$ cat config.mk
export PLATFORM = ihp-sg13g2
export DESIGN_NAME = priority_encoder_8_to_3
export DESIGN_NICKNAME = d
export VERILOG_FILES = /design/src/rtl/priority_encoder_8_to_3.sv
export SDC_FILE = /design/constraint.sdc
export NUM_CORES = 1
export LEC_CHECK = 0
export BUFFER_PORTS_ARGS = -buffer_cell sg13g2_buf_2
export CORE_AREA = 18 18 81 84
export DETAILED_ROUTE_END_ITERATION = 12
export DIE_AREA = 0 0 99 102
export HOLD_SLACK_MARGIN = 0.03
export PLACE_DENSITY_LB_ADDON = 0.05
export SYNTH_ARGS = -nofsm -noshare
export SYNTH_HDL_FRONTEND = slang
export SYNTH_SLANG_ARGS = --single-unit
$ cat constraint.sdc
create_clock -name clk -period 1.2 [get_ports clk]
set_input_delay 0.36 -clock clk [delete_from_list [all_inputs] [get_ports clk]]
set_output_delay 0.36 -clock clk [all_outputs]
set_load 0.05 [all_outputs]
$ cat src/rtl/priority_encoder_8_to_3.sv
// Registered 8-to-3 priority encoder: rising edges on d are captured as pending and granted one at a time over a valid/ack handshake.
// Define PRIORITY_ENCODER_RR_EN for round-robin selection; the default build uses fixed highest-index priority.
module priority_encoder_8_to_3 (
    input  logic       clk,
    input  logic       rst_n,
    input  logic [7:0] d,
    input  logic       en,
    input  logic       ack,
    output logic [2:0] a,
    output logic       valid,
    output logic [7:0] pend,
    output logic       ovf
);

    typedef enum logic {
        S_IDLE  = 1'b0,
        S_VALID = 1'b1
    } state_t;

    state_t     r_state;
    state_t     w_stateNext;
    logic [7:0] r_dPrev;
    logic [7:0] r_pend;
    logic [2:0] r_a;
    logic       r_valid;
    logic       r_ovf;

    logic [7:0] w_edge;
    logic [7:0] w_clr;
    logic [7:0] w_pendNext;
    logic       w_ovfNext;
    logic       w_grant;
    logic [2:0] w_sel;
    logic [2:0] w_aNext;
    logic       w_validNext;

    // An ack clears the granted bit, but a new edge on that same bit in the same cycle re-sets it.
    always_comb begin
        w_edge = d & ~r_dPrev;
        w_clr  = 8'h00;
        if ((r_state == S_VALID) && ack) begin
            w_clr[r_a] = 1'b1;
        end
        w_pendNext = r_pend & ~w_clr;
        if (en) begin
            w_pendNext = w_pendNext | w_edge;
        end
        w_ovfNext = en & (|(w_edge & r_pend & ~w_clr));
    end

    always_ff @(posedge clk or negedge rst_n) begin
        if (!rst_n) begin
            r_dPrev <= 8'h00;
            r_pend  <= 8'h00;
            r_ovf   <= 1'b0;
        end else begin
            r_dPrev <= d;
            r_pend  <= w_pendNext;
            r_ovf   <= w_ovfNext;
        end
    end

`ifdef PRIORITY_ENCODER_RR_EN
    logic [2:0] r_last;
    logic [2:0] w_idx;

    // Scan offsets from far to near so the nearest set bit after the last grant is written last.
    always_comb begin
        w_sel = 3'd0;
        w_idx = 3'd0;
        for (int i = 7; i >= 0; i--) begin
            w_idx = r_last + 3'd1 + i[2:0];
            if (r_pend[w_idx]) begin
                w_sel = w_idx;
            end
        end
    end

    always_ff @(posedge clk or negedge rst_n) begin
        if (!rst_n) begin
            r_last <= 3'd7;
        end else if (w_grant) begin
            r_last <= w_sel;
        end
    end
`else
    always_comb begin
        w_sel = 3'd0;
        for (int i = 0; i < 8; i++) begin
            if (r_pend[i]) begin
                w_sel = i[2:0];
            end
        end
    end
`endif

    always_ff @(posedge clk or negedge rst_n) begin
        if (!rst_n) begin
            r_state <= S_IDLE;
            r_a     <= 3'd0;
            r_valid <= 1'b0;
        end else begin
            r_state <= w_stateNext;
            r_a     <= w_aNext;
            r_valid <= w_validNext;
        end
    end

    always_comb begin
        w_grant     = 1'b0;
        w_stateNext = r_state;
        case (r_state)
            S_IDLE: begin
                if (en && (|r_pend)) begin
                    w_grant     = 1'b1;
                    w_stateNext = S_VALID;
                end
            end
            S_VALID: begin
                if (ack) begin
                    w_stateNext = S_IDLE;
                end
            end
            default: w_stateNext = S_IDLE;
        endcase
    end

    // The code is held for the whole VALID phase; only a fresh grant loads a new one.
    always_comb begin
        w_aNext     = r_a;
        w_validNext = (w_stateNext == S_VALID);
        if (w_grant) begin
            w_aNext = w_sel;
        end
    end

    assign a     = r_a;
    assign valid = r_valid;
    assign pend  = r_pend;
    assign ovf   = r_ovf;

endmodule
==> results of run 1 <==
state kept, by name (all words and copies together), names as in the netlist:
register	count
ovf	1
valid	1
pend	8
r_dPrev	8
a	3
kinds of logic (layout without fill, tap and decap cells):
logic type	count (synthesis)	count (layout)	synth area share, %
flip-flops	21	21	61.4
AND/OR/NAND/NOR	43	43	24.2
AO/OA/AOI/OAI	15	15	9.40
buffers and inverters	11	45	3.79
multiplexers	1	1	1.19
power groups by stage:
stage	combinational [mW]	clock [mW]	sequential [mW]
finish	0.405	0.239	1.11
global route	0.435	0.275	1.13
CTS	0.413	0.249	1.11
detailed placement	0.411	0	1.13
global placement	0.413	0	1.13
floorplan	0.135	0	1.26
per-stage QoR:
step | instance area [um2] | util (%) | worst slack, ns | hold WS, ns
global route | 1970 | 49.2 | 0.144 | 0.220
floorplan | 1680 | - | 0.203 | 0.331
finish | 1970 | 49.2 | 0.203 | 0.252
global placement | 1910 | 47.6 | 0.0801 | 0.328
CTS | 1970 | 49.2 | 0.190 | 0.239
detailed placement | 1910 | 47.6 | 0.0926 | 0.341
Yosys cell counts:
library cell,instances,share of area [%]
dfrbpq_1,21,61
inv_1,10,3.2
nor2b_1,10,5.4
nand2b_1,8,4.3
a22oi_1,7,4.5
nand3_1,7,3.8
a21oi_1,5,2.7
nor2_1,5,2.2
nand2_1,4,1.7
and4_1,2,1.7
nor3_1,2,1.1
a21o_1,1,0.76
a21oi_2,1,0.87
and2_1,1,0.54
and3_1,1,0.76
buf_2,1,0.54
mux2_2,1,1.2
nand3b_1,1,0.76
nor4_1,1,0.65
nor4_2,1,1.3
o21ai_1,1,0.54
metal layers:
metal,vias to the layer above,part of all wire [%]
Metal5,-,0
Metal4,0,0.20
Metal3,2,49
Metal2,330,50
Metal1,391,-
final cells by class:
cell class	instances	area, um2
clock buffers	5	45.4
clock inverters	3	16.3
fillers	244	2040
inverters	10	54.4
multi-input cells	59	584
flip-flops and latches	21	1030
repair buffers	27	243
path summary, 6_finish.rpt:
path                       startpoint    endpoint  slack (ns)
min reg2reg                     valid       valid        0.35
max                           pend[4]     pend[4]        0.20
min in group asynchronous       rst_n  r_dPrev[6]        0.39
max reg2reg                   pend[3]        a[0]        0.24
min                              d[6]  r_dPrev[6]        0.25
max in group asynchronous       rst_n     pend[4]        0.60
cells in the final DEF, fill, tap and decap left out:
| master | instances |
|---|---|
| a22oi_1 | 7 |
| and2_1 | 1 |
| and4_1 | 2 |
| buf_2 | 31 |
| nor4_1 | 1 |
| nand3_1 | 7 |
| inv_1 | 13 |
| mux2_2 | 1 |
| nor2b_1 | 10 |
| nor2_1 | 5 |
| dfrbpq_1 | 21 |
| a21oi_2 | 1 |
| buf_1 | 1 |
| a21oi_1 | 5 |
| nor4_2 | 1 |
| o21ai_1 | 1 |
| a21o_1 | 1 |
| nand2_1 | 4 |
| nor3_1 | 2 |
| nand2b_1 | 8 |
| nand3b_1 | 1 |
| and3_1 | 1 |
==> results.yml, run 1 <==
detailed_routing:
  drtPass1Iterations: 3
  metal2_length_um: 1510
  wl_per_cell_um: 24.0
  dr_wl_metal3_um: 1480
  vias: 723
  ant_nets: 0
  wirelength_um: 3000
  drcViolationCount: 0
  dr_wl_metal4_um: 6
  drt_iter0_markers: 39
  via_per_inst: 5.78
worst_setup_path:
  worst-path-buf-inv: 1
  cpPeakStageDelay_ns: 0.26
  start_kind: "register"
  path_max_fanout: 6
  worst-r2r-cell-count: 3
  cp_cell_sequence: "buf_2"
  worst_setup_path_end_kind: "output port"
  worstSetupPathType: "register to output port"
  path_delay_family: "flip-flops"
  crit_arrival_ns: 0.64
  required_ns: 0.84
  path_depth: 1
  slowest_stage: "dfrbpq_1"
clock_network:
  cts_setup_buffers: 0
  clock_sinks: 21
  h-tree-depth: 2
  cts_resized: 0
  insertion_delay_ns: 0.19
  holdBufCountCts: 0
  clockBufferDepth: 2
  cts_buffers: 5
  cts_tree: "built"
  cts_root_buf: "buf_2"
  clkTransAtPathRegs_ns: 0.06
synthesis:
  yosysWarnings: 1
  synth-seq-cells: 21
  synth_nets: 103
  synthCells: 91
  synth.cell_area_um2: 1680
  syn_avg_cell_area_um2: 18.4
  yosysSeqAreaShare_pct: 61.4
  yosysUniqueCellTypes: 21
floorplan:
  taps: 0
  num_rows: 17
  die-area_um2: 10100
  fp.coreArea_um2: 4010
  top_level_ports: 25
  die_height_um: 102
  die_width_um: 99
  start_util_pct: 41.8
worst_hold_path:
  whs_path_depth: 1
  hp-class: "input port to register"
place:
  hpwl_um: 2380
  placed_cells: 117
  place.gp.congestion: 0.471
  numPortBuffers: 24
global_routing:
  grt_pass1_vias: 783
  grt.metal4_usage_pct: 0
  antenna_found_initial: 0
  grt_use_total_pct: 4.51
  metal3_usage_pct: 8.25
  gr-max-usage-layer: "Metal2"
  overflow: 0
  grt_pass1_wl_um: 4680
  grt_max_degree: 9
  grt_util_metal2_pct: 9.87
timing:
  slew_viol_final: 0
  fin_crit_sh_pct: 83.1
  grt_setup_unrepaired: "no"
  drv_fanout: 0
  fin_crit_ns: 0.997
  final.setup.tns_ns: 0
  hold_violations: 0
  slew_headroom_pct: 89.9
  fmax_mhz: 1000
  worst_pin_slew_ns: 0.253
  setup_viol: 0
  skew_ns: 0.00532
pwr:
  total_power_mw: 1.76
  combPwrFrac_pct: 23.1
  power_density_nw_per_um2: 891
  clkPwrFrac_pct: 13.6
  switchingPower_mw: 0.489
  peakVddDrop_mv: 5.81
  sw_frac_of_total_pct: 27.8
  seqPwrFrac_pct: 63.3
  p_int_mw: 1.27
  power.leakage_nw: 136
cells_and_area:
  layout.nets: 136
  antenna_cells: 0
  area_delta_synth_final_pct: 17.6
  layout-drive-gt1-share_pct: 27.2
  final_cell_count_no_fill: 125
run_status:
  status: "complete, no violations"
flow_run:
  drv_cap: 0
(Power assumes the default switching activity.)
==> run 2, diff against run 1 <==
--- a/config.mk
+++ b/config.mk
@@ -5,6 +5,7 @@
 export SDC_FILE = /design/constraint.sdc
 export NUM_CORES = 1
 export LEC_CHECK = 0
+export ABC_AREA = 1
 export BUFFER_PORTS_ARGS = -buffer_cell sg13g2_buf_2
 export CORE_AREA = 18 18 81 84
 export DETAILED_ROUTE_END_ITERATION = 12
==> constraint.sdc (replaced) <==
create_clock -name clk -period 0.95 [get_ports clk]
set_input_delay 0.285 -clock clk [delete_from_list [all_inputs] [get_ports clk]]
set_output_delay 0.285 -clock clk [all_outputs]
set_load 0.05 [all_outputs]
==> run 2 against run 1 <==
Effect of this change:
- first-iteration DRC count grew 41%
- largest power group unchanged
- area after synthesis increased by 4.0%
- combinational power rose by 80%
- critical path type unchanged
- clock power up 28%
- largest cell class unchanged
- synthesized cell count is 16% higher
- sequential share of layout area down 3.8 points
- register-to-register slack got worse by 0.15 ns
- core utilization grew 4.2 points
==> results.yml, run 2 <==
worst_hold_path:
  whs_path_depth: 1
  hp-class: "input port to register"
timing:
  slew_viol_final: 0
  skew_ns: 0.0123
  timing.final.ws_setup_ns: 0.0647
  worst_pin_slew_ns: 0.210
  drv_fanout: 0
  fin_crit_sh_pct: 93.2
  final.setup.tns_ns: 0
  fmax_mhz: 1130
  grt_setup_unrepaired: "no"
  slew_headroom_pct: 91.6
  setup_viol: 0
  fin_crit_ns: 0.885
  hold_violations: 0
floorplan:
  die_width_um: 99
  start_util_pct: 43.5
  die-area_um2: 10100
  taps: 0
  top_level_ports: 25
  die_height_um: 102
  num_rows: 17
  fp.coreArea_um2: 4010
clock_network:
  clock_sinks: 21
  clockBufferDepth: 2
  cts_setup_buffers: 0
  cts_tree: "built"
  h-tree-depth: 2
  insertion_delay_ns: 0.20
  cts_root_buf: "buf_2"
  cts_buffers: 5
  clkTransAtPathRegs_ns: 0.06
worst_setup_path:
  required_ns: 0.66
  cp_cell_sequence: "buf_2"
  path_max_fanout: 4
  worst-path-buf-inv: 1
  path_depth: 1
  cpPeakStageDelay_ns: 0.24
  worstSetupPathType: "register to output port"
  crit_arrival_ns: 0.60
  path_delay_family: "flip-flops"
  worst_setup_path_end_kind: "output port"
  start_kind: "register"
  slowest_stage: "dfrbpq_1"
  worst-r2r-cell-count: 7
detailed_routing:
  vias: 782
  wirelength_um: 3020
  drcViolationCount: 0
  via_per_inst: 5.25
  wl_per_cell_um: 20.3
  ant_nets: 0
  drt_iter0_markers: 55
  drtPass1Iterations: 4
pwr:
  sw_frac_of_total_pct: 29.9
  total_power_mw: 2.49
  peakVddDrop_mv: 4.73
  combPwrFrac_pct: 29.3
  power_density_nw_per_um2: 1160
  seqPwrFrac_pct: 58.4
  p_int_mw: 1.74
  power.leakage_nw: 126
  clkPwrFrac_pct: 12.4
  switchingPower_mw: 0.744
cells_and_area:
  layout.nets: 160
  area_delta_synth_final_pct: 22.7
  final_common_cell: "buf_2"
  multi_input_area_um2: 624
  utilization_pct: 53.3
  mostFrequentLayoutCells: "29 x buf_2, 21 x nand2_1, 18 x dfrbpq_1, 15 x inv_1, 9 x o21ai_1"
  seq_area_um2: 1030
  final_cell_area_um2: 2140
  layout-drive-gt1-share_pct: 30.9
  antenna_cells: 0
  num-fill-cells: 235
synthesis:
  syn_avg_cell_area_um2: 16.4
  netlist_top_cells_count: "21 x dfrbpq_1, 21 x nand2_1, 12 x inv_1"
  synth.cell_area_um2: 1740
  synth_area_leaders: "dfrbpq_1 59%, nand2_1 8.7%, o21ai_1 4.7%"
  synth_nets: 118
  yosysUniqueCellTypes: 16
  synth_top_area_share_pct: 59.0
  synth_flop_cell: "dfrbpq_1"
  yosysWarnings: 1
  synth-seq-cells: 21
  yosysTopAreaCell: "dfrbpq_1"
  synthCells: 106
  yosysSeqAreaShare_pct: 59.0
flow_run:
  drv_cap: 0
run_status:
  status: "complete, no violations"
global_routing:
  grt_use_total_pct: 4.75
  antenna_found_initial: 0
  grt_max_degree: 9
  grt_pass1_vias: 850
  overflow: 0
  grt_pass1_wl_um: 5050
place:
  numPortBuffers: 24
  hpwl_um: 2460
  place.gp.congestion: 0.470
  place_ws_ns: -0.0343
  place_area_um2: 2040
-- run 2: cell count changes after synthesis, sizes merged, moves of 2 or more --
cell and change:
inv +5, a21o +3, nor4 -2, nor2 +6
nand2b -8, a22oi -7, nand2 +19, o21ai +8
and4 -2
-- run 2: worst paths after layout --
path                              start    endpoint  slack, ns
min in group asynchronous         rst_n  r_dPrev[5]       0.32
worst max-delay path            pend[5]     pend[5]       0.06
worst min-delay path               d[1]  r_dPrev[1]       0.18
max in group asynchronous         rst_n        a[1]       0.43
worst min register to register  pend[2]     pend[2]       0.32
worst max register to register     a[0]         ovf       0.09
-- run 2: metrics by stage --
step                hold slack (ns)  std cells
floorplan                     0.300        106
global placement              0.300        141
detailed placement            0.305        141
CTS                           0.166        149
global route                  0.139        149
finish                        0.176        149
-- run 2: routing by layer --
metal   routed length (um)  GRT usage (%)  vias to the layer above
Metal3                1360           8.06                        8
Metal5                   0              0                        -
Metal1                   -              -                      436
Metal4                  64              0                        0
Metal2                1600           11.2                      338
-- run 2: final cells by class --
| cell class | instances | area share (%) |
|---|---|---|
| clock buffer | 5 | 2.12 |
| clock inverter | 3 | 0.763 |
| inverter | 15 | 4.24 |
| multi-input combinational | 70 | 29.2 |
| sequential | 21 | 48.3 |
| timing repair buffer | 35 | 15.4 |
-- run 2: what timing repair did --
action / CTS / global route
gates resized for setup: 1 / 7
hold endpoints to repair: 0 / 0
cloned: 0 / 0
setup endpoints to repair: 1 / 6
hold buffers: 0 / 0
-- run 2: power by group through the flow --
| stage | Combinational [mW] | Clock [mW] | Sequential (mW) |
|---|---|---|---|
| CTS | 0.707 | 0.321 | 1.44 |
| floorplan | 0.223 | 0 | 1.70 |
| global placement | 0.699 | 0 | 1.46 |
| global route | 0.794 | 0.360 | 1.47 |
| detailed placement | 0.698 | 0 | 1.46 |
| finish | 0.728 | 0.307 | 1.45 |
-- run 2: cell families after synthesis --
logic type	Yosys count	synth area share [%]
AOI/OAI and AO/OA	19	10.7
buffers and inverters	15	5.20
DFF	21	59.0
and+or+nand+nor	51	25.1
